The PDK used here is ASAP7 with modified .lib files: the timing, capacitance and power values were changed, while the .lef, .gds and wire RC files are unchanged. All results below are for the modified .lib, and differ from what the original PDK gives.

$ cat src/rtl/snn_pkg.sv
`default_nettype none
// ============================================================================
// Module      : snn_pkg
// Description : Shared defaults and FSM state type for the spike-rate decoder.
// Revision    : 1.0 - initial release
// ============================================================================
package snn_pkg;

  localparam int unsigned NUM_CH_DEF = 3;
  localparam int unsigned CNT_W_DEF  = 8;
  localparam int unsigned WIN_W_DEF  = 8;

  typedef enum logic [0:0] {
    IDLE  = 1'b0,
    COUNT = 1'b1
  } state_e;

endpackage
`default_nettype wire

$ cat src/rtl/sat_counter.sv
`default_nettype none
// ============================================================================
// Module      : sat_counter
// Description : Per-channel saturating spike accumulator with sticky sat flag.
// Revision    : 1.0 - initial release
// ============================================================================
module sat_counter
  import snn_pkg::*;
#(
  parameter int unsigned CNT_W = CNT_W_DEF
) (
  input  logic             clk,
  input  logic             reset,
  input  logic             inc,
  input  logic             clr,
  output logic [CNT_W-1:0] count_next,
  output logic             sat_next
);

  localparam logic [CNT_W-1:0] c_CNT_MAX = '1;

  logic [CNT_W-1:0] r_count;
  logic             r_sat;
  logic             w_at_max;

  // Next values include this cycle's spike so the window-closing sample is counted.
  always_comb begin
    w_at_max   = (r_count == c_CNT_MAX);
    count_next = (inc && !w_at_max) ? r_count + 1'b1 : r_count;
    sat_next   = r_sat | (inc & w_at_max);
  end

  always_ff @(posedge clk or posedge reset) begin
    if (reset) begin
      r_count <= '0;
      r_sat   <= 1'b0;
    end else if (clr) begin
      r_count <= '0;
      r_sat   <= 1'b0;
    end else begin
      r_count <= count_next;
      r_sat   <= sat_next;
    end
  end

endmodule
`default_nettype wire

$ cat src/rtl/spike_rate_decoder.sv
`default_nettype none
// ============================================================================
// Module      : spike_rate_decoder
// Description : Counts spikes per channel over a programmable window and
//               presents each completed window through a valid/ready stage.
// Revision    : 1.0 - initial release
// ============================================================================
module spike_rate_decoder
  import snn_pkg::*;
#(
  parameter int unsigned NUM_CH = NUM_CH_DEF,
  parameter int unsigned CNT_W  = CNT_W_DEF,
  parameter int unsigned WIN_W  = WIN_W_DEF
) (
  input  logic                    clk,
  input  logic                    reset,
  input  logic                    enable,
  input  logic [NUM_CH-1:0]       spike_in,
  input  logic [WIN_W-1:0]        window_len,
  output logic [NUM_CH*CNT_W-1:0] count_out,
  output logic [NUM_CH-1:0]       sat_out,
  output logic                    out_valid,
  input  logic                    out_ready,
  output logic                    overrun
);

  localparam logic [WIN_W:0] c_TMR_ONE = {{WIN_W{1'b0}}, 1'b1};
  localparam logic [WIN_W:0] c_TMR_MAX = {1'b1, {WIN_W{1'b0}}};

  state_e                  r_state;
  logic [WIN_W:0]          r_timer;
  logic [NUM_CH*CNT_W-1:0] r_count_out;
  logic [NUM_CH-1:0]       r_sat_out;
  logic                    r_out_valid;
  logic                    r_overrun;

  logic [WIN_W:0]          w_win_load;
  logic [WIN_W:0]          w_remaining;
  logic                    w_done;
  logic [NUM_CH-1:0]       w_inc;
  logic [NUM_CH*CNT_W-1:0] w_cnt_next;
  logic [NUM_CH-1:0]       w_sat_next;

  // Timer holds samples still owed in the current window; IDLE behaves as a fresh load.
  always_comb begin
    w_win_load  = (window_len == '0) ? c_TMR_MAX : {1'b0, window_len};
    w_remaining = (r_state == IDLE) ? w_win_load : r_timer;
    w_done      = enable && (w_remaining == c_TMR_ONE);
    w_inc       = spike_in & {NUM_CH{enable}};
  end

  generate
    for (genvar i = 0; i < NUM_CH; i++) begin : g_ch
      sat_counter #(
        .CNT_W (CNT_W)
      ) u_sat_counter (
        .clk        (clk),
        .reset      (reset),
        .inc        (w_inc[i]),
        .clr        (w_done),
        .count_next (w_cnt_next[i*CNT_W +: CNT_W]),
        .sat_next   (w_sat_next[i])
      );
    end
  endgenerate

  always_ff @(posedge clk or posedge reset) begin
    if (reset) begin
      r_state <= IDLE;
      r_timer <= '0;
    end else if (enable) begin
      r_state <= COUNT;
      r_timer <= w_done ? w_win_load : w_remaining - c_TMR_ONE;
    end
  end

  always_ff @(posedge clk or posedge reset) begin
    if (reset) begin
      r_count_out <= '0;
      r_sat_out   <= '0;
      r_out_valid <= 1'b0;
      r_overrun   <= 1'b0;
    end else if (w_done) begin
      r_count_out <= w_cnt_next;
      r_sat_out   <= w_sat_next;
      r_out_valid <= 1'b1;
      if (r_out_valid && !out_ready) begin
        r_overrun <= 1'b1;
      end
    end else if (r_out_valid && out_ready) begin
      r_out_valid <= 1'b0;
    end
  end

  assign count_out = r_count_out;
  assign sat_out   = r_sat_out;
  assign out_valid = r_out_valid;
  assign overrun   = r_overrun;

endmodule
`default_nettype wire
$ cat config.mk
export PLATFORM = asap7
export DESIGN_NAME = spike_rate_decoder
export DESIGN_NICKNAME = d
export VERILOG_FILES = /design/src/rtl/snn_pkg.sv /design/src/rtl/sat_counter.sv /design/src/rtl/spike_rate_decoder.sv
export SDC_FILE = /design/constraint.sdc
export NUM_CORES = 1
export LEC_CHECK = 0
export ABC_CLOCK_PERIOD_IN_PS = 440
export BUFFER_PORTS_ARGS = -buffer_cell BUFx2_ASAP7_75t_R
export CELL_PAD_IN_SITES_DETAIL_PLACEMENT = 1
export CELL_PAD_IN_SITES_GLOBAL_PLACEMENT = 2
export CORE_MARGIN = 2
export CORE_UTILIZATION = 40
export CORNER = TC
export CTS_CLUSTER_SIZE = 10
export DETAILED_ROUTE_END_ITERATION = 7
export GPL_TIMING_DRIVEN = 0
export HOLD_SLACK_MARGIN = 3.0
export PLACE_DENSITY = 0.77
export SYNTH_ARGS = -nofsm -noshare
export SYNTH_HDL_FRONTEND = slang
export SYNTH_SLANG_ARGS = --single-unit
export TC_NLDM_LIB_FILES = /design/modified/asap7sc7p5t_AO_RVT_TT_nldm_211120.lib /design/modified/asap7sc7p5t_INVBUF_RVT_TT_nldm_220122.lib /design/modified/asap7sc7p5t_OA_RVT_TT_nldm_211120.lib /design/modified/asap7sc7p5t_SIMPLE_RVT_TT_nldm_211120.lib /design/modified/asap7sc7p5t_SEQ_RVT_TT_nldm_220123.lib
$ cat constraint.sdc
# times in ps, capacitances in fF
create_clock -name clk -period 440 [get_ports clk]
set_input_delay 88 -clock clk [delete_from_list [all_inputs] [get_ports clk]]
set_output_delay 88 -clock clk [all_outputs]
set_load 1 [all_outputs]
$ cat asap7_excerpts/config.mk
# From asap7/config.mk (excerpt)
# The design's config.mk overrides what is set with ?=.
export DONT_USE_CELLS          = *x1p*_ASAP7* *xp*_ASAP7*
export DONT_USE_CELLS          += SDF* ICG*
export IO_PLACER_H             ?= M4
export IO_PLACER_V             ?= M5
export MIN_ROUTING_LAYER       ?= M2
export MIN_CLK_ROUTING_LAYER   ?= M4
export MAX_ROUTING_LAYER       ?= M7
$ cat asap7_excerpts/tech.lef
# From asap7/lef/asap7_tech_1x_201209.lef (excerpt)
LAYER M2
  TYPE ROUTING ;
  DIRECTION HORIZONTAL ;
  WIDTH 0.018 ;
  PITCH 0.045 0.036 ;
END M2
LAYER M3
  TYPE ROUTING ;
  DIRECTION VERTICAL ;
  PITCH 0.036 ;
  WIDTH 0.018 ;
END M3
LAYER M4
  TYPE ROUTING ;
  DIRECTION HORIZONTAL ;
  PITCH 0.048 ;
  WIDTH 0.024 ;
END M4
LAYER M5
  TYPE ROUTING ;
  DIRECTION VERTICAL ;
  PITCH 0.048 ;
  WIDTH 0.024 ;
END M5
LAYER M6
  TYPE ROUTING ;
  DIRECTION HORIZONTAL ;
  PITCH 0.064 ;
  WIDTH 0.032 ;
END M6
LAYER M7
  TYPE ROUTING ;
  DIRECTION VERTICAL ;
  PITCH 0.064 ;
  WIDTH 0.032 ;
  TYPE ROUTING ;
  DIRECTION VERTICAL ;
END M7
# From asap7/lef/asap7sc7p5t_28_R_1x_220121a.lef (excerpt)
SITE asap7sc7p5t
  CLASS CORE ;
  SIZE 0.054 BY 0.270 ;
END asap7sc7p5t
$ cat asap7_excerpts/setRC.tcl
# From asap7/setRC.tcl (excerpt)
# kohm/um and fF/um, for estimates until the routed wires are extracted.
set_layer_rc -layer M2 -resistance 4.62311E-02 -capacitance 1.84542E-01
set_layer_rc -layer M3 -resistance 3.63251E-02 -capacitance 1.53955E-01
set_layer_rc -layer M4 -resistance 2.03083E-02 -capacitance 1.89434E-01
set_layer_rc -layer M5 -resistance 1.93005E-02 -capacitance 1.71593E-01
set_layer_rc -layer M6 -resistance 1.18619E-02 -capacitance 1.76146E-01
set_layer_rc -layer M7 -resistance 1.25311E-02 -capacitance 1.47030E-01
set_wire_rc -signal -resistance 3.23151E-02 -capacitance 1.73323E-01
set_wire_rc -clock -resistance 5.13971E-02 -capacitance 1.44549E-01
$ cat asap7_excerpts/modified/cells.lib
/* modified .lib (not the original values) */
/* Excerpt of the modified library that the flow read. Cells: for some kinds of gate, the type with
   the most total area after synthesis of the first run. It also covers part of the worst setup path
   after synthesis of the first run. Delay tables are given for some arcs of that path, cut to the
   rows and columns near its slews and loads. Where several tables fit an arc's edges, the slowest
   sets its delay; tables that set no delay on this path are left out. Further tables are examples,
   with their first few index points only. Units and nominal conditions, the same in each file, are
   given once. Everything else is left out. */
/* /design/modified/asap7sc7p5t_AO_RVT_TT_nldm_211120.lib (modified) */
library (asap7sc7p5t_AO_RVT_TT_nldm_211120) {
  delay_model : table_lookup;
  capacitive_load_unit (1,ff);
  leakage_power_unit : "1pW";
  time_unit : "1ps";
  voltage_unit : "1V";
  input_threshold_pct_fall : 50;
  input_threshold_pct_rise : 50;
  nom_voltage : 0.7;
  output_threshold_pct_fall : 50;
  output_threshold_pct_rise : 50;
  slew_lower_threshold_pct_fall : 10;
  slew_lower_threshold_pct_rise : 10;
  slew_upper_threshold_pct_fall : 90;
  slew_upper_threshold_pct_rise : 90;
  lu_table_template (delay_template_7x7_x1) {
    variable_1 : input_net_transition;
    variable_2 : total_output_net_capacitance;
  }
  cell (AO21x2_ASAP7_75t_R) {
    area : 0.10206;
    pin (Y) {
      direction : output;
      function : "(A1 * A2) + (B)";
      timing () {
        related_pin : "A1";
        timing_sense : positive_unate;
        timing_type : combinational;
        cell_fall (delay_template_7x7_x1) {
          index_1 ("20, 40");
          index_2 ("2.88, 5.76, 11.52");
          values ( \
            "42.5162, 50.0542, 63.2759", \
            "50.6446, 58.1851, 71.4668" \
          );
        }
      }
    }
    pin (A1) {
      direction : input;
      capacitance : 0.678734;
      rise_capacitance : 0.678734;
      fall_capacitance : 0.669495;
    }
    pin (A2) {
      direction : input;
      capacitance : 0.697596;
      rise_capacitance : 0.697596;
      fall_capacitance : 0.697106;
    }
    pin (B) {
      direction : input;
      capacitance : 0.698384;
      rise_capacitance : 0.689551;
      fall_capacitance : 0.698384;
    }
  }
  cell (AOI21x1_ASAP7_75t_R) {
    area : 0.11664;
    leakage_power () {
      value : 186.63;
    }
    pin (Y) {
      direction : output;
      function : "(!A1 * !B) + (!A2 * !B)";
    }
    pin (A1) {
      direction : input;
      capacitance : 1.35727;
      rise_capacitance : 1.34057;
      fall_capacitance : 1.35727;
    }
    pin (A2) {
      direction : input;
      capacitance : 1.17521;
      rise_capacitance : 1.17521;
      fall_capacitance : 1.17421;
    }
    pin (B) {
      direction : input;
      capacitance : 1.38393;
      rise_capacitance : 1.38393;
      fall_capacitance : 1.38153;
    }
  }
  cell (AOI221x1_ASAP7_75t_R) {
    area : 0.20412;
    pin (Y) {
      direction : output;
      function : "(!A1 * !B1 * !C) + (!A1 * !B2 * !C) + (!A2 * !B1 * !C) + (!A2 * !B2 * !C)";
      timing () {
        related_pin : "C";
        timing_sense : negative_unate;
        timing_type : combinational;
        when : "(A1 * !A2 * B1 * !B2)";
        cell_rise (delay_template_7x7_x1) {
          index_1 ("20, 40");
          index_2 ("2.88, 5.76");
          values ( \
            "38.5327, 60.6489", \
            "46.9025, 68.8535" \
          );
        }
      }
    }
    pin (A1) {
      direction : input;
      capacitance : 1.07638;
      rise_capacitance : 1.056;
      fall_capacitance : 1.07638;
    }
    pin (A2) {
      direction : input;
      capacitance : 1.01926;
      rise_capacitance : 1.00868;
      fall_capacitance : 1.01926;
    }
    pin (B1) {
      direction : input;
      capacitance : 1.07599;
      rise_capacitance : 1.06081;
      fall_capacitance : 1.07599;
    }
    pin (B2) {
      direction : input;
      capacitance : 1.02615;
      rise_capacitance : 1.01858;
      fall_capacitance : 1.02615;
    }
    pin (C) {
      direction : input;
      capacitance : 1.06049;
      rise_capacitance : 1.06049;
      fall_capacitance : 1.05959;
    }
  }
}
/* /design/modified/asap7sc7p5t_INVBUF_RVT_TT_nldm_220122.lib (modified) */
library (asap7sc7p5t_INVBUF_RVT_TT_nldm_211120) {
  lu_table_template (delay_template_7x7_x1) {
    variable_1 : input_net_transition;
    variable_2 : total_output_net_capacitance;
  }
  cell (BUFx2_ASAP7_75t_R) {
    area : 0.0729;
    leakage_power () {
      value : 141.883;
    }
    pin (Y) {
      direction : output;
      function : "A";
    }
    pin (A) {
      direction : input;
      capacitance : 0.550307;
      rise_capacitance : 0.550307;
      fall_capacitance : 0.550257;
    }
  }
  cell (BUFx4f_ASAP7_75t_R) {
    area : 0.11664;
    pin (Y) {
      direction : output;
      function : "A";
      timing () {
        related_pin : "A";
        timing_sense : positive_unate;
        timing_type : combinational;
        cell_fall (delay_template_7x7_x1) {
          index_1 ("10, 20, 40");
          index_2 ("5.76, 11.52");
          values ( \
            "27.4279, 33.8492", \
            "31.9072, 38.3127", \
            "39.7083, 46.235" \
          );
        }
      }
    }
    pin (A) {
      direction : input;
      capacitance : 1.03432;
      rise_capacitance : 1.03432;
      fall_capacitance : 1.03386;
    }
  }
  cell (BUFx6f_ASAP7_75t_R) {
    area : 0.1458;
    pin (Y) {
      direction : output;
      function : "A";
      timing () {
        related_pin : "A";
        timing_sense : positive_unate;
        timing_type : combinational;
        cell_fall (delay_template_7x7_x1) {
          index_1 ("40, 80, 160");
          index_2 ("2.88, 5.76, 11.52");
          values ( \
            "33.5467, 36.4108, 41.2062", \
            "43.7616, 46.8794, 51.8749", \
            "57.5872, 61.0771, 66.5392" \
          );
        }
      }
    }
    pin (A) {
      direction : input;
      capacitance : 1.23896;
      rise_capacitance : 1.23774;
      fall_capacitance : 1.23896;
    }
  }
  cell (INVx1_ASAP7_75t_R) {
    area : 0.04374;
    leakage_power () {
      value : 50.1356;
    }
    pin (Y) {
      direction : output;
      function : "!A";
      timing () {
        related_pin : "A";
        timing_sense : negative_unate;
        timing_type : combinational;
        cell_rise (delay_template_7x7_x1) {
          index_1 ("5, 10");
          index_2 ("0.72, 1.44");
          values ( \
            "6.90715, 9.84125", \
            "8.69936, 11.6159" \
          );
        }
      }
    }
    pin (A) {
      direction : input;
      capacitance : 0.68812;
      rise_capacitance : 0.68812;
      fall_capacitance : 0.687808;
    }
  }
}
/* /design/modified/asap7sc7p5t_OA_RVT_TT_nldm_211120.lib (modified) */
library (asap7sc7p5t_OA_RVT_TT_nldm_211120) {
  lu_table_template (delay_template_7x7_x1) {
    variable_1 : input_net_transition;
    variable_2 : total_output_net_capacitance;
  }
  power_lut_template (power_template_7x7_x1) {
    variable_1 : input_transition_time;
    variable_2 : total_output_net_capacitance;
  }
  cell (OA211x2_ASAP7_75t_R) {
    area : 0.11664;
    pin (Y) {
      direction : output;
      function : "(A1 * B * C) + (A2 * B * C)";
      timing () {
        related_pin : "A2";
        timing_sense : positive_unate;
        timing_type : combinational;
        cell_fall (delay_template_7x7_x1) {
          index_1 ("20, 40, 80");
          index_2 ("1.44, 2.88, 5.76");
          values ( \
            "42.5943, 47.2998, 54.8601", \
            "50.5203, 55.1674, 62.731", \
            "63.42, 68.3053, 76.0799" \
          );
        }
      }
    }
    pin (A1) {
      direction : input;
      capacitance : 0.63452;
      rise_capacitance : 0.62806;
      fall_capacitance : 0.63452;
    }
    pin (A2) {
      direction : input;
      capacitance : 0.67198;
      rise_capacitance : 0.671646;
      fall_capacitance : 0.67198;
    }
    pin (B) {
      direction : input;
      capacitance : 0.511956;
      rise_capacitance : 0.511956;
      fall_capacitance : 0.503814;
    }
    pin (C) {
      direction : input;
      capacitance : 0.52579;
      rise_capacitance : 0.52579;
      fall_capacitance : 0.514613;
    }
  }
  cell (OA21x2_ASAP7_75t_R) {
    area : 0.10206;
    leakage_power () {
      value : 332.527;
    }
    pin (Y) {
      direction : output;
      function : "(A1 * B) + (A2 * B)";
      internal_power () {
        related_pin : "B";
        when : "(!A1 * A2)";
        rise_power (power_template_7x7_x1) {
          index_1 ("5, 10");
          index_2 ("1.44, 2.88, 5.76");
          values ( \
            "0.193944, 0.203316, 0.212825", \
            "0.189809, 0.198899, 0.208651" \
          );
        }
      }
    }
    pin (A1) {
      direction : input;
      capacitance : 0.721089;
      rise_capacitance : 0.711288;
      fall_capacitance : 0.721089;
    }
    pin (A2) {
      direction : input;
      capacitance : 0.760358;
      rise_capacitance : 0.759101;
      fall_capacitance : 0.760358;
    }
    pin (B) {
      direction : input;
      capacitance : 0.74445;
      rise_capacitance : 0.74445;
      fall_capacitance : 0.734644;
    }
  }
}
/* /design/modified/asap7sc7p5t_SIMPLE_RVT_TT_nldm_211120.lib (modified) */
library (asap7sc7p5t_SIMPLE_RVT_TT_nldm_211120) {
  lu_table_template (delay_template_7x7_x1) {
    variable_1 : input_net_transition;
    variable_2 : total_output_net_capacitance;
  }
  power_lut_template (power_template_7x7_x1) {
    variable_1 : input_transition_time;
    variable_2 : total_output_net_capacitance;
  }
  cell (AND2x2_ASAP7_75t_R) {
    area : 0.08748;
    leakage_power () {
      value : 283.096;
    }
    pin (Y) {
      direction : output;
      function : "(A * B)";
      timing () {
        related_pin : "A";
        timing_sense : positive_unate;
        timing_type : combinational;
        cell_rise (delay_template_7x7_x1) {
          index_1 ("5, 10");
          index_2 ("1.44, 2.88, 5.76");
          values ( \
            "21.78, 25.7962, 32.774", \
            "23.1376, 27.1417, 34.1464" \
          );
        }
      }
      internal_power () {
        related_pin : "B";
        rise_power (power_template_7x7_x1) {
          index_1 ("5, 10");
          index_2 ("1.44, 2.88");
          values ( \
            "0.178599, 0.186684", \
            "0.175149, 0.183146" \
          );
        }
      }
    }
    pin (A) {
      direction : input;
      capacitance : 0.439827;
      rise_capacitance : 0.439827;
      fall_capacitance : 0.427794;
    }
    pin (B) {
      direction : input;
      capacitance : 0.478953;
      rise_capacitance : 0.478683;
      fall_capacitance : 0.478953;
    }
  }
  cell (NAND2x1_ASAP7_75t_R) {
    area : 0.08748;
    leakage_power () {
      value : 140.503;
    }
    pin (Y) {
      direction : output;
      function : "(!A) + (!B)";
    }
    pin (A) {
      direction : input;
      capacitance : 1.22783;
      rise_capacitance : 1.22783;
      fall_capacitance : 1.18292;
    }
    pin (B) {
      direction : input;
      capacitance : 1.22801;
      rise_capacitance : 1.22617;
      fall_capacitance : 1.22801;
    }
  }
  cell (NAND3x1_ASAP7_75t_R) {
    area : 0.16038;
    pin (Y) {
      direction : output;
      function : "(!A) + (!B) + (!C)";
      timing () {
        related_pin : "A";
        timing_sense : negative_unate;
        timing_type : combinational;
        cell_fall (delay_template_7x7_x1) {
          index_1 ("20, 40, 80, 160");
          index_2 ("2.88, 5.76");
          values ( \
            "22.6021, 32.8078", \
            "29.0022, 40.9402", \
            "36.8568, 52.8401", \
            "45.9676, 67.7079" \
          );
        }
      }
    }
    pin (A) {
      direction : input;
      capacitance : 1.60404;
      rise_capacitance : 1.60269;
      fall_capacitance : 1.60404;
    }
    pin (B) {
      direction : input;
      capacitance : 1.56281;
      rise_capacitance : 1.56281;
      fall_capacitance : 1.49689;
    }
    pin (C) {
      direction : input;
      capacitance : 1.49792;
      rise_capacitance : 1.49792;
      fall_capacitance : 1.42578;
    }
  }
  cell (NOR2x1_ASAP7_75t_R) {
    area : 0.08748;
    leakage_power () {
      value : 128.839;
    }
    pin (Y) {
      direction : output;
      function : "(!A * !B)";
      timing () {
        related_pin : "A";
        timing_sense : negative_unate;
        timing_type : combinational;
        cell_rise (delay_template_7x7_x1) {
          index_1 ("5, 10, 20");
          index_2 ("0.72, 1.44");
          values ( \
            "9.21118, 11.9957", \
            "10.7035, 13.51", \
            "13.0728, 16.1957" \
          );
        }
      }
    }
    pin (A) {
      direction : input;
      capacitance : 0.921251;
      rise_capacitance : 0.886644;
      fall_capacitance : 0.921251;
    }
    pin (B) {
      direction : input;
      capacitance : 0.935806;
      rise_capacitance : 0.935806;
      fall_capacitance : 0.933533;
    }
  }
  cell (OR2x2_ASAP7_75t_R) {
    area : 0.08748;
    leakage_power () {
      value : 142.677;
    }
    pin (Y) {
      direction : output;
      function : "(A) + (B)";
      timing () {
        related_pin : "A";
        timing_sense : positive_unate;
        timing_type : combinational;
        cell_rise (delay_template_7x7_x1) {
          index_1 ("5, 10");
          index_2 ("1.44, 2.88, 5.76");
          values ( \
            "19.4377, 22.982, 29.3224", \
            "21.2911, 24.8522, 31.1954" \
          );
        }
      }
    }
    pin (A) {
      direction : input;
      capacitance : 0.628329;
      rise_capacitance : 0.614368;
      fall_capacitance : 0.628329;
    }
    pin (B) {
      direction : input;
      capacitance : 0.645747;
      rise_capacitance : 0.645747;
      fall_capacitance : 0.644253;
    }
  }
  cell (TIEHIx1_ASAP7_75t_R) {
    area : 0.04374;
    leakage_power () {
      value : 1.69229;
    }
    pin (H) {
      direction : output;
      function : "1";
    }
  }
  cell (XOR2x2_ASAP7_75t_R) {
    area : 0.16038;
    leakage_power () {
      value : 251.26;
    }
    pin (Y) {
      direction : output;
      function : "(A * !B) + (!A * B)";
      timing () {
        related_pin : "A";
        timing_sense : positive_unate;
        timing_type : combinational;
        when : "!B";
        cell_rise (delay_template_7x7_x1) {
          index_1 ("5, 10");
          index_2 ("1.44, 2.88");
          values ( \
            "28.4447, 33.2688", \
            "29.9343, 34.7551" \
          );
        }
      }
    }
    pin (A) {
      direction : input;
      capacitance : 0.930045;
      rise_capacitance : 0.847538;
      fall_capacitance : 0.930045;
    }
    pin (B) {
      direction : input;
      capacitance : 0.981751;
      rise_capacitance : 0.981751;
      fall_capacitance : 0.97398;
    }
  }
}
/* /design/modified/asap7sc7p5t_SEQ_RVT_TT_nldm_220123.lib (modified) */
library (asap7sc7p5t_SEQ_RVT_TT_nldm_220123) {
  lu_table_template (delay_template_7x7) {
    variable_1 : input_net_transition;
    variable_2 : total_output_net_capacitance;
  }
  power_lut_template (passive_power_template_7x1) {
    variable_1 : input_transition_time;
  }
  cell (DFFASRHQNx1_ASAP7_75t_R) {
    area : 0.37908;
    leakage_power () {
      value : 461.688;
    }
    pin (QN) {
      direction : output;
      function : "IQN";
      timing () {
        related_pin : "CLK";
        timing_sense : non_unate;
        timing_type : rising_edge;
        cell_fall (delay_template_7x7) {
          index_1 ("5, 10, 20");
          index_2 ("1.44, 2.88, 5.76");
          values ( \
            "52.3197, 60.4945, 72.5808", \
            "53.8721, 62.0509, 74.1371", \
            "56.8952, 65.0756, 77.1639" \
          );
        }
      }
    }
    pin (CLK) {
      direction : input;
      capacitance : 0.629543;
      rise_capacitance : 0.629543;
      fall_capacitance : 0.627091;
      internal_power () {
        when : "(!D * !RESETN * !SETN * !QN)";
        rise_power (passive_power_template_7x1) {
          index_1 ("5, 10");
          values ( \
            "0.38717, 0.382957" \
          );
        }
      }
    }
    pin (D) {
      direction : input;
      capacitance : 0.763883;
      rise_capacitance : 0.763883;
      fall_capacitance : 0.759907;
    }
    pin (RESETN) {
      direction : input;
      capacitance : 1.00611;
      rise_capacitance : 1.00611;
      fall_capacitance : 1.00276;
    }
    pin (SETN) {
      direction : input;
      capacitance : 1.46805;
      rise_capacitance : 1.46505;
      fall_capacitance : 1.46805;
    }
    ff (IQN,IQNN) {
      clear : "!SETN";
      clocked_on : "CLK";
      next_state : "!D";
      preset : "!RESETN";
    }
  }
}
The following results are with the modified .lib, not the original.
# ---- Use of the excerpt's cells after synthesis of the first run
# lib_cell count total_area_um2
set synth_cells_by_type {}
lappend synth_cells_by_type {DFFASRHQNx1 66 25.019}
lappend synth_cells_by_type {OA21x2 34 3.470}
lappend synth_cells_by_type {AND2x2 36 3.149}
lappend synth_cells_by_type {NAND2x1 35 3.062}
lappend synth_cells_by_type {XOR2x2 16 2.566}
lappend synth_cells_by_type {INVx1 44 1.925}
lappend synth_cells_by_type {OR2x2 17 1.487}
lappend synth_cells_by_type {NOR2x1 9 0.787}
lappend synth_cells_by_type {AOI21x1 6 0.700}
lappend synth_cells_by_type {BUFx2 9 0.656}
lappend synth_cells_by_type {NAND3x1 3 0.481}
lappend synth_cells_by_type {AOI221x1 2 0.408}
lappend synth_cells_by_type {OA211x2 3 0.350}
lappend synth_cells_by_type {BUFx6f 1 0.146}
lappend synth_cells_by_type {BUFx4f 1 0.117}
lappend synth_cells_by_type {AO21x2 1 0.102}
lappend synth_cells_by_type {TIEHIx1 1 0.044}
lappend synth_cells_by_type {{other types (19)} 82 8.850}
lappend synth_cells_by_type {{all cells} 366 53.319}

# ---- Worst setup path after synthesis of the first run, arc by arc
# Ideal clock, no wire load.
dict set report synth_launch {
  path_type {register to register}
  launch_clk_at_ps 0.0
}
# lib_cell pins edge_in_out input_transition_ps fanout load_fF arc_delay_ps
set synth_arcs {}
lappend synth_arcs {DFFASRHQNx1 CLK->QN rise->fall 0.0 3 3.28 60.6}
lappend synth_arcs {BUFx4f A->Y fall->fall 36.6 10 7.73 40.6}
lappend synth_arcs {AO21x2 A1->Y fall->fall 22.4 3 2.91 43.6}
lappend synth_arcs {AOI221x1 C->Y fall->rise 21.4 5 3.62 44.8}
lappend synth_arcs {NAND3x1 A->Y rise->fall 74.4 7 4.96 46.9}
lappend synth_arcs {BUFx6f A->Y fall->fall 61.7 10 9.25 45.0}
lappend synth_arcs {OA211x2 A2->Y fall->fall 20.9 1 1.38 42.7}
lappend synth_arcs {AOI21x1 B->Y fall->rise 18.3 1 0.76 19.1}
dict set report synth_path_end {
  arrival_time_ps 343.3
  required_ps 415.7
  setup_slack_ps 72.4
}

The following results are with the modified .lib, not the original.
==> flow_metrics.env, run 1 <==
export IMPL_outcome="complete, no violations"
export IMPL_finalCritPeriodShare_pct=95.8
export IMPL_hold_class="primary input to async pin"
export IMPL_drtIter0Drc=67
export IMPL_cts_reportedPaths_clkPinSlew_ps=34
export IMPL_synth_compound_area_share_pct=15.9
export IMPL_synth_top_cells_by_count="DFFASRHQNx1 (66), INVx1 (44), AND2x2 (36)"
export IMPL_ctsHoldBuffers=0
export IMPL_wl_per_cell_um=1.98
export IMPL_ios=44
export IMPL_grt_pass1_vias=3637
export IMPL_r2r_cells=7
export IMPL_crit_family="buffers and inverters"
export IMPL_synth_area_top_cells="DFFASRHQNx1 (47%), OA21x2 (6.5%), AND2x2 (5.9%)"
export IMPL_finClkSkew_ps=5.85
export IMPL_die_x_um=15.5
export IMPL_wirelength_mm=1.14
export IMPL_rsz0062_at_grt="false"
export IMPL_cts_root_buf="BUFx4"
export IMPL_synth_top_area_share_pct=46.9
export IMPL_power_density_nw_per_um2=9570
export IMPL_vdd_drop_max_mv=3.68
export IMPL_postSynthCellCount=366
export IMPL_grt_usage_pct=5.94
export IMPL_post_cts_resized=0
export IMPL_drive_gt1_share_pct=38.9
export IMPL_grt_start_max_net_pins=35
export IMPL_hold_violations=0
export IMPL_min_period_ps=421
export IMPL_yosys_area_share_simple_pct=25.0
export IMPL_worst_pin_slew_ps=142
export IMPL_ant_nets=0
export IMPL_setup_viol=0
export IMPL_core_sq_um=130
export IMPL_post_place_cells=559
export IMPL_setup_tns_ps=0
export IMPL_slowest_delay_ps=81
export IMPL_path_max_fanout=10
export IMPL_die_area_sq_um=242
export IMPL_cts_tree="done"
export IMPL_worst_slack_ps=18.5
export IMPL_worst_setup_path_type="flop to flop"
export IMPL_dp_slack_ps=15.9
export IMPL_overflow=0
export IMPL_cts_buffer_depth=2
export IMPL_start_kind="flop"
export IMPL_synthXorXnorAreaFrac_pct=6.02
export IMPL_stdcell_count=575
export IMPL_ys_flop_type="DFFASRHQNx1"
export IMPL_grt_pass1_wl_mm=1.84
export IMPL_p_leak_nw=80.8
export IMPL_viasPerCell=6.41
export IMPL_drtPass1Iterations=3
export IMPL_path_cells="BUFx4f -> AO21x2 -> AOI221x1 -> NAND3x1 -> BUFx6f -> BUFx3 -> OA21x2"
export IMPL_die_h_um=15.5
export IMPL_cp_depth=7
export IMPL_cts_setup_buffers=0
export IMPL_drcViolationCount=0
export IMPL_diodes=0
export IMPL_slew_headroom_pct=55.6
export IMPL_endpoint_kind="flop"
export IMPL_synth_seq_cells=66
export IMPL_synth_async_reset_ratio_pct=100
export IMPL_routed_via_count=3683
export IMPL_ys_warn_count=1
export IMPL_portBuffers=43
export IMPL_htree_levels=3
export IMPL_max_freq_mhz=2370
export IMPL_reg2reg_to="count_out[0]"
export IMPL_power_w=0.000612
export IMPL_avgSynthCellArea_sq_um=0.146
export IMPL_fin_nets=501
export IMPL_synth_most_common_cell="DFFASRHQNx1"
export IMPL_place_gp_congestion=0.538
export IMPL_synth_comb_area_leader="simple AND/OR/NAND/NOR gates"
export IMPL_critPathBufInv=3
export IMPL_cp_required_ps=506
export IMPL_ys_types=36
export IMPL_dpl_cell_area_sq_um=62.2
export IMPL_reg2reg_slack_ps=19
export IMPL_clk_latency_ps=83
export IMPL_drv_slew=0
export IMPL_num_rows=42
export IMPL_hpwl_um=817
export IMPL_synthAdderAreaFrac_pct=0
export IMPL_clkSinkCount=66
export IMPL_max_cap_violations=0
export IMPL_arrival_ps=487
export IMPL_critPathSlowestCell="NAND3x1"
export IMPL_numCtsBuffers=9
export IMPL_final_area_sq_um=63.9
export IMPL_start_util_pct=41.1
export IMPL_area_growth_pct=19.8
export IMPL_yosys_area_top_type="DFFASRHQNx1"
export IMPL_worstReg2RegStart="r_state"
export IMPL_synth_area_sq_um=53.3
export IMPL_seq_area_frac_synth_pct=46.9
## flip-flops by register name (all words and copies together), names as in the netlist
signal	count
count_out	24
g_ch.u_sat_counter.r_count	24
r_timer	9
g_ch.u_sat_counter.r_sat	3
sat_out	3
out_valid	1
overrun	1
r_state	1
## cell families after synthesis
kind of cell	count (synthesis)
DFF	66
and+or+nand+nor	145
AOI/OAI and AO/OA	74
xor gates and xnor gates	20
other	1
buffers and inverters	60
## per-stage QoR
step	utilization (%)	hold slack [ps]
floorplan	-	57.5
global route	49.2	31.0
global placement	47.6	59.3
finish	49.2	34.5
detailed placement	47.9	59.9
CTS	49.2	35.0
## final cells by class
| type | count | area [sq um] |
|---|---|---|
| Clock inverter | 4 | 0.379 |
| Multi-Input combinational cell | 239 | 25.0 |
| Tie cell | 66 | 2.89 |
| Sequential cell | 66 | 25.0 |
| Timing Repair Buffer | 44 | 3.57 |
| Buffer | 15 | 1.27 |
| Tap cell | 84 | 2.45 |
| Fill cell | 900 | 65.9 |
| Clock buffer | 12 | 1.30 |
| Inverter | 45 | 2.01 |
## power breakdown
part           internal [W]  leakage, nW  switching, W  total (W)
combinational      0.000101         57.8     0.0000717   0.000173
clock             0.0000937         2.10     0.0000839   0.000178
sequential         0.000247         20.8     0.0000138   0.000261
## layer usage
| metal | up-vias | wire length (um) | GRT usage, % | part of all wire [%] |
|---|---|---|---|---|
| M7 | - | 0 | 0 | 0 |
| M6 | 0 | 0 | 0 | 0 |
| M5 | 0 | 44 | 2.45 | 3.9 |
| M4 | 41 | 67 | 1.76 | 5.9 |
| M3 | 148 | 544 | 11.5 | 48 |
| M2 | 2112 | 485 | 13.3 | 43 |
| M1 | 1382 | - | - | - |
## cell usage in the layout (no fill, tap or decap), types with 3 or more instances in the layout
master | Yosys | routed
NOR2x1 | 9 | 9
AOI22x1 | 3 | 3
AOI21x1 | 6 | 6
XOR2x2 | 16 | 16
NAND3x1 | 3 | 3
AND3x1 | 7 | 7
OR3x1 | 16 | 16
OR2x2 | 17 | 17
DFFASRHQNx1 | 66 | 66
BUFx4 | 0 | 9
XNOR2x2 | 4 | 4
AO21x1 | 7 | 7
OAI21x1 | 9 | 9
INVx1 | 44 | 43
AND4x1 | 7 | 7
OA21x2 | 34 | 34
OA211x2 | 3 | 3
AND2x2 | 36 | 36
BUFx3 | 4 | 6
NAND2x1 | 35 | 35
OR4x1 | 12 | 12
TIEHIx1 | 1 | 66
BUFx2 | 9 | 52
## worst max path at each step
| stage | slack [ps] | end | from |
|---|---|---|---|
| 4_1_cts | 17 | g_ch[0].u_sat_counter.r_count[6] | r_state |
| 3_3_place_gp | 16 | count_out[0] | window_len[6] |
| 2_1_floorplan | 72 | r_timer[0] | r_state |
| 3_5_place_dp | 16 | g_ch[0].u_sat_counter.r_count[6] | window_len[6] |
| 5_1_grt | 2 | count_out[0] | r_state |
| 6_report | 19 | count_out[0] | r_state |
## worst reg2reg max path, stage delays in order (launching register included)
cell and delay, ps:
DFFASRHQNx1 69, BUFx4f 42, AO21x2 40, AOI221x1 46, NAND3x1 81, BUFx6f 52
BUFx3 40, OA21x2 36
No activity file was read; power rests on OpenSTA's default activity.
==> inputs of run 2 (changes only) <==
--- a/config.mk
+++ b/config.mk
@@ -14,7 +14,6 @@
 export CORNER = TC
 export CTS_CLUSTER_SIZE = 10
 export DETAILED_ROUTE_END_ITERATION = 7
-export GPL_TIMING_DRIVEN = 0
 export HOLD_SLACK_MARGIN = 3.0
 export PLACE_DENSITY = 0.77
 export SYNTH_ARGS = -nofsm -noshare
The following results are with the modified .lib, not the original.
==> run 2 against run 1 <==
Compared with the run above: sequential share of layout area is essentially flat; first-iteration DRC count is 72% higher; sequential power barely moved; clock power is 2% lower; fmax fell by 1.3%; critical path type unchanged; critical endpoint is now r_timer[0].
==> flow_metrics.env, run 2 (synthesis gave the netlist of run 1 again) <==
export IMPL_outcome="complete, no violations"
export IMPL_drive_gt1_share_pct=38.7
export IMPL_worst_pin_slew_ps=176
export IMPL_seq_area_sq_um=25.0
export IMPL_start_kind="flop"
export IMPL_cts_tree="done"
export IMPL_hpwl_um=756
export IMPL_routed_via_count=3559
export IMPL_overflow=0
export IMPL_die_x_um=15.5
export IMPL_setup_tns_ps=0
export IMPL_drcViolationCount=0
export IMPL_worstReg2RegStart="r_state"
export IMPL_p_leak_nw=81.8
export IMPL_slew_headroom_pct=45.0
export IMPL_mostFrequentLayoutCells="DFFASRHQNx1 (66), TIEHIx1 (66), INVx1 (43), BUFx2 (43), AND2x2 (36)"
export IMPL_cp_required_ps=505
export IMPL_htree_levels=3
export IMPL_drtPass1Iterations=2
export IMPL_hold_violations=0
export IMPL_cts_root_buf="BUFx4"
export IMPL_portBuffers=43
export IMPL_drtIter0Drc=115
export IMPL_path_max_fanout=52
export IMPL_numCtsBuffers=9
export IMPL_max_cap_violations=0
export IMPL_cts_reportedPaths_clkPinSlew_ps=35
export IMPL_place_gp_congestion=0.534
export IMPL_ctsHoldBuffers=0
export IMPL_start_util_pct=41.1
export IMPL_drv_slew=0
export IMPL_reg2reg_slack_ps=13
export IMPL_num_rows=42
export IMPL_finClkSkew_ps=5.88
export IMPL_min_period_ps=427
export IMPL_holdPathEnd="out_valid"
export IMPL_core_sq_um=130
export IMPL_max_freq_mhz=2340
export IMPL_wl_per_cell_um=1.84
export IMPL_fin_nets=499
export IMPL_die_h_um=15.5
export IMPL_hold_class="primary input to flop"
export IMPL_vdd_drop_max_mv=3.41
export IMPL_ant_nets=0
export IMPL_min_delay_start="out_ready"
export IMPL_endpoint_kind="flop"
export IMPL_cts_buffer_depth=2
export IMPL_viasPerCell=6.21
export IMPL_grt_usage_pct=5.48
export IMPL_multi_input_area_sq_um=25.0
export IMPL_grt_pass1_vias=3439
export IMPL_wirelength_mm=1.05
export IMPL_path_cells="BUFx6f -> OR3x1 -> AOI221x1 -> NAND3x1 -> BUFx3 -> BUFx24 -> OA211x2 -> AOI21x1"
export IMPL_worst_slack_ps=13.0
export IMPL_clkSinkCount=66
export IMPL_slowest_delay_ps=89
export IMPL_dp_slack_ps=21.4
export IMPL_die_area_sq_um=242
export IMPL_arrival_ps=492
export IMPL_finalCritPeriodShare_pct=97.0
export IMPL_area_growth_pct=19.9
export IMPL_fill_cells=875
export IMPL_grt_pass1_wl_mm=1.73
export IMPL_r2r_cells=8
export IMPL_reg2reg_to="r_timer[0]"
export IMPL_power_density_nw_per_um2=9510
export IMPL_grt_start_max_net_pins=53
export IMPL_critPathSlowestCell="DFFASRHQNx1"
export IMPL_diodes=0
export IMPL_worst_setup_path_type="flop to flop"
export IMPL_whs_path_depth=3
export IMPL_ios=44
export IMPL_clk_latency_ps=83
export IMPL_setup_viol=0
[run 2: final cells by class]
type / instances / area share [%]
clock buffer: 11 / 1.89
clock inverter: 5 / 0.662
inverter: 45 / 3.17
multi-input combinational: 239 / 39.1
sequential: 66 / 39.2
tap: 84 / 3.83
tie: 66 / 4.52
timing repair buffer: 57 / 7.64
[run 2: routing by layer]
layer  track usage [%]  part of all wire (%)  wire length, um  up-vias
M7                   0                     0                0        -
M6                   0                     0                0        0
M5                2.30                   4.0               42        0
M4                1.73                   6.1               64       37
M3                10.5                    47              497      134
M2                12.3                    43              449     2010
M1                   -                     -                -     1378
[run 2: how the worst max path moves through the flow]
stage	start	to	slack (ps)	depth (start not counted)
6_report	r_state	r_timer[0]	13	8
5_1_grt	r_state	r_timer[0]	-1	8
4_1_cts	r_state	r_timer[4]	15	7
3_5_place_dp	r_state	r_timer[0]	21	7
3_3_place_gp	r_state	r_timer[4]	28	7
2_1_floorplan	r_state	r_timer[0]	72	7
[run 2: metrics by stage]
step | std cells | power (W) | util, % | instance area, sq um | hold slack [ps]
floorplan | 431 | 0.000425 | - | 56.2 | 57.5
global placement | 552 | 0.000440 | 47.6 | 61.8 | 60.0
detailed placement | 552 | 0.000441 | 47.6 | 61.8 | 60.9
CTS | 568 | 0.000610 | 48.9 | 63.5 | 35.1
global route | 573 | 0.000624 | 49.2 | 63.9 | 33.7
finish | 573 | 0.000607 | 49.2 | 63.9 | 37.6
[run 2: where the power goes]
part           switching [W]  leakage (nW)  internal (W)
Sequential         0.0000139          20.8      0.000247
Clock              0.0000855          2.02     0.0000889
Combinational      0.0000719          58.9      0.000100
[run 2: timing repair]
item,4_1_cts,5_1_grt
setup buffers,0,5
gates resized for setup,0,1
endpoints found under the setup margin,0,2
[run 2: critical path, delay by kind of cell, from the launching register on]
family	cells	cell delay [ps]
buf+inv	3	125
simple gates	2	70
compound gates	3	120
flops	1	89
==> inputs of run 3 (changes only) <==
--- a/config.mk
+++ b/config.mk
@@ -5,17 +5,17 @@
 export SDC_FILE = /design/constraint.sdc
 export NUM_CORES = 1
 export LEC_CHECK = 0
-export ABC_CLOCK_PERIOD_IN_PS = 440
+export ABC_CLOCK_PERIOD_IN_PS = 500
 export BUFFER_PORTS_ARGS = -buffer_cell BUFx2_ASAP7_75t_R
 export CELL_PAD_IN_SITES_DETAIL_PLACEMENT = 1
 export CELL_PAD_IN_SITES_GLOBAL_PLACEMENT = 2
 export CORE_MARGIN = 2
-export CORE_UTILIZATION = 40
+export CORE_UTILIZATION = 43
 export CORNER = TC
 export CTS_CLUSTER_SIZE = 10
 export DETAILED_ROUTE_END_ITERATION = 7
 export HOLD_SLACK_MARGIN = 3.0
-export PLACE_DENSITY = 0.77
+export PLACE_DENSITY = 0.82
 export SYNTH_ARGS = -nofsm -noshare
 export SYNTH_HDL_FRONTEND = slang
 export SYNTH_SLANG_ARGS = --single-unit
==> constraint.sdc (replaced) <==
# times in ps, capacitances in fF
create_clock -name clk -period 500 [get_ports clk]
set_input_delay 100 -clock clk [delete_from_list [all_inputs] [get_ports clk]]
set_output_delay 100 -clock clk [all_outputs]
set_load 1 [all_outputs]
The following results are with the modified .lib, not the original.
==> run 3 against run 2 <==
Compared with the run above: die area shrank 5.2%; setup slack lost 2.5 ps; fmax shrank 13%; power shrank 9.6%; clock skew shrank 0.15 ps; final cell count shrank 2.4%; wire length shrank 1.6%; critical path type unchanged; critical endpoint unchanged; largest cell class unchanged.
==> flow_metrics.env, run 3 (synthesis gave the netlist of run 1 again) <==
export IMPL_cts_setup_buffers=0
export IMPL_drv_slew=0
export IMPL_drive_gt1_share_pct=37.4
export IMPL_grt_start_max_net_pins=78
export IMPL_place_gp_congestion=0.565
export IMPL_hold_class="primary input to flop"
export IMPL_holdPathEnd="out_valid"
export IMPL_p_leak_nw=79.7
export IMPL_cp_required_ps=560
export IMPL_arrival_ps=550
export IMPL_max_freq_mhz=2040
export IMPL_finalCritPeriodShare_pct=97.9
export IMPL_vdd_drop_max_mv=7.57
export IMPL_cts_root_buf="BUFx4"
export IMPL_slowest_delay_ps=77
export IMPL_viasPerCell=6.33
export IMPL_ant_nets=0
export IMPL_whs_path_depth=3
export IMPL_slew_headroom_pct=43.8
export IMPL_numCtsBuffers=9
export IMPL_mostFrequentLayoutCells="DFFASRHQNx1 (66), TIEHIx1 (66), INVx1 (43), BUFx2 (43), AND2x2 (36)"
export IMPL_post_cts_resized=0
export IMPL_power_w=0.000549
export IMPL_min_period_ps=489
export IMPL_drcViolationCount=0
export IMPL_grt_pass1_vias=3429
export IMPL_start_kind="flop"
export IMPL_num_rows=40
export IMPL_setup_viol=0
export IMPL_portBuffers=43
export IMPL_routed_via_count=3536
export IMPL_cts_buffer_depth=2
export IMPL_htree_levels=3
export IMPL_core_sq_um=120
export IMPL_reg2reg_slack_ps=11
export IMPL_power_density_nw_per_um2=8700
export IMPL_rsz0062_at_grt="false"
export IMPL_path_max_fanout=77
export IMPL_grt_pass1_wl_mm=1.69
export IMPL_clk_latency_ps=81
export IMPL_dpl_cell_area_sq_um=61.1
export IMPL_ios=44
export IMPL_worst_slack_ps=10.5
export IMPL_drtPass1Iterations=3
export IMPL_worst_setup_path_type="flop to flop"
export IMPL_clkSinkCount=66
export IMPL_area_growth_pct=18.4
export IMPL_wirelength_mm=1.04
export IMPL_worstReg2RegStart="r_state"
export IMPL_reg2reg_to="r_timer[0]"
export IMPL_worst_pin_slew_ps=180
export IMPL_diodes=0
export IMPL_endpoint_kind="flop"
export IMPL_final_area_sq_um=63.1
export IMPL_path_cells="BUFx3 -> OR3x1 -> AOI221x1 -> NAND3x1 -> BUFx24 -> OA211x2 -> AOI21x1"
export IMPL_grt_usage_pct=5.61
export IMPL_die_x_um=15.1
export IMPL_max_cap_violations=0
export IMPL_critPathSlowestCell="DFFASRHQNx1"
export IMPL_die_area_sq_um=229
export IMPL_overflow=0
export IMPL_r2r_cells=7
export IMPL_min_delay_start="out_ready"
export IMPL_setup_tns_ps=0
export IMPL_dp_slack_ps=57.2
export IMPL_die_h_um=15.1
export IMPL_start_util_pct=44.6
export IMPL_cts_tree="done"
export IMPL_hold_violations=0
export IMPL_ctsHoldBuffers=0
export IMPL_finClkSkew_ps=5.73
export IMPL_fin_nets=489
export IMPL_hpwl_um=745
export IMPL_cts_reportedPaths_clkPinSlew_ps=32
export IMPL_drtIter0Drc=59
export IMPL_wl_per_cell_um=1.86
export IMPL_outcome="complete, no violations"
run 3: cell types whose count changed in the layout (fill, tap and decap cells not counted):
cell	previous run	this run
INVx3	4	0
BUFx10	1	2
BUFx3	11	4
CKINVDCx5p33	0	1
INVx4	2	1
BUFx6f	3	1
INVx2	0	2
run 3: critical path, delay by kind of cell (launching register included):
family,cells,cell delay [ps]
AND/OR/NAND/NOR,2,89
flip-flops,1,77
AO/OA/AOI/OAI,3,146
buffers and inverters,2,114
run 3: metrics by stage:
stage               cells  hold WS (ps)  utilization, %
finish                559          52.8            52.8
CTS                   559          50.6            52.8
global route          559          48.6            52.8
detailed placement    543          61.0            51.1
floorplan             431          57.5               -
global placement      543          60.6            51.1
run 3: how the worst max path moves through the flow:
stage / startpoint / endpoint / slack [ps]
finish: r_state / r_timer[0] / 11
global route: r_state / r_timer[0] / 5
CTS: r_state / r_timer[0] / 48
detailed placement: r_state / r_timer[2] / 57
global placement: r_state / r_timer[0] / 60
floorplan: r_state / r_timer[0] / 132
run 3: cell type report:
class                   count  area (sq um)
clock inverters             3         0.510
inverters                  45          2.00
multi-input cells         239          25.0
clock buffers              13          1.50
flip-flops and latches     66          25.0
fillers                   820          56.4
tie cells                  66          2.89
repair buffers             47          3.89
well taps                  80          2.33
run 3: metal layers:
layer | wire, um | GRT usage [%]
M6 | 0 | 0
M2 | 422 | 12.2
M3 | 525 | 11.4
M7 | 0 | 0
M5 | 30 | 1.95
M4 | 58 | 1.75
run 3: report_power, final:
part / internal [W] / switching [W] / total [W]
Combinational: 0.0000876 / 0.0000627 / 0.000150
Sequential: 0.000217 / 0.0000124 / 0.000230
Clock: 0.0000954 / 0.0000734 / 0.000169
Total: 0.000401 / 0.000148 / 0.000549
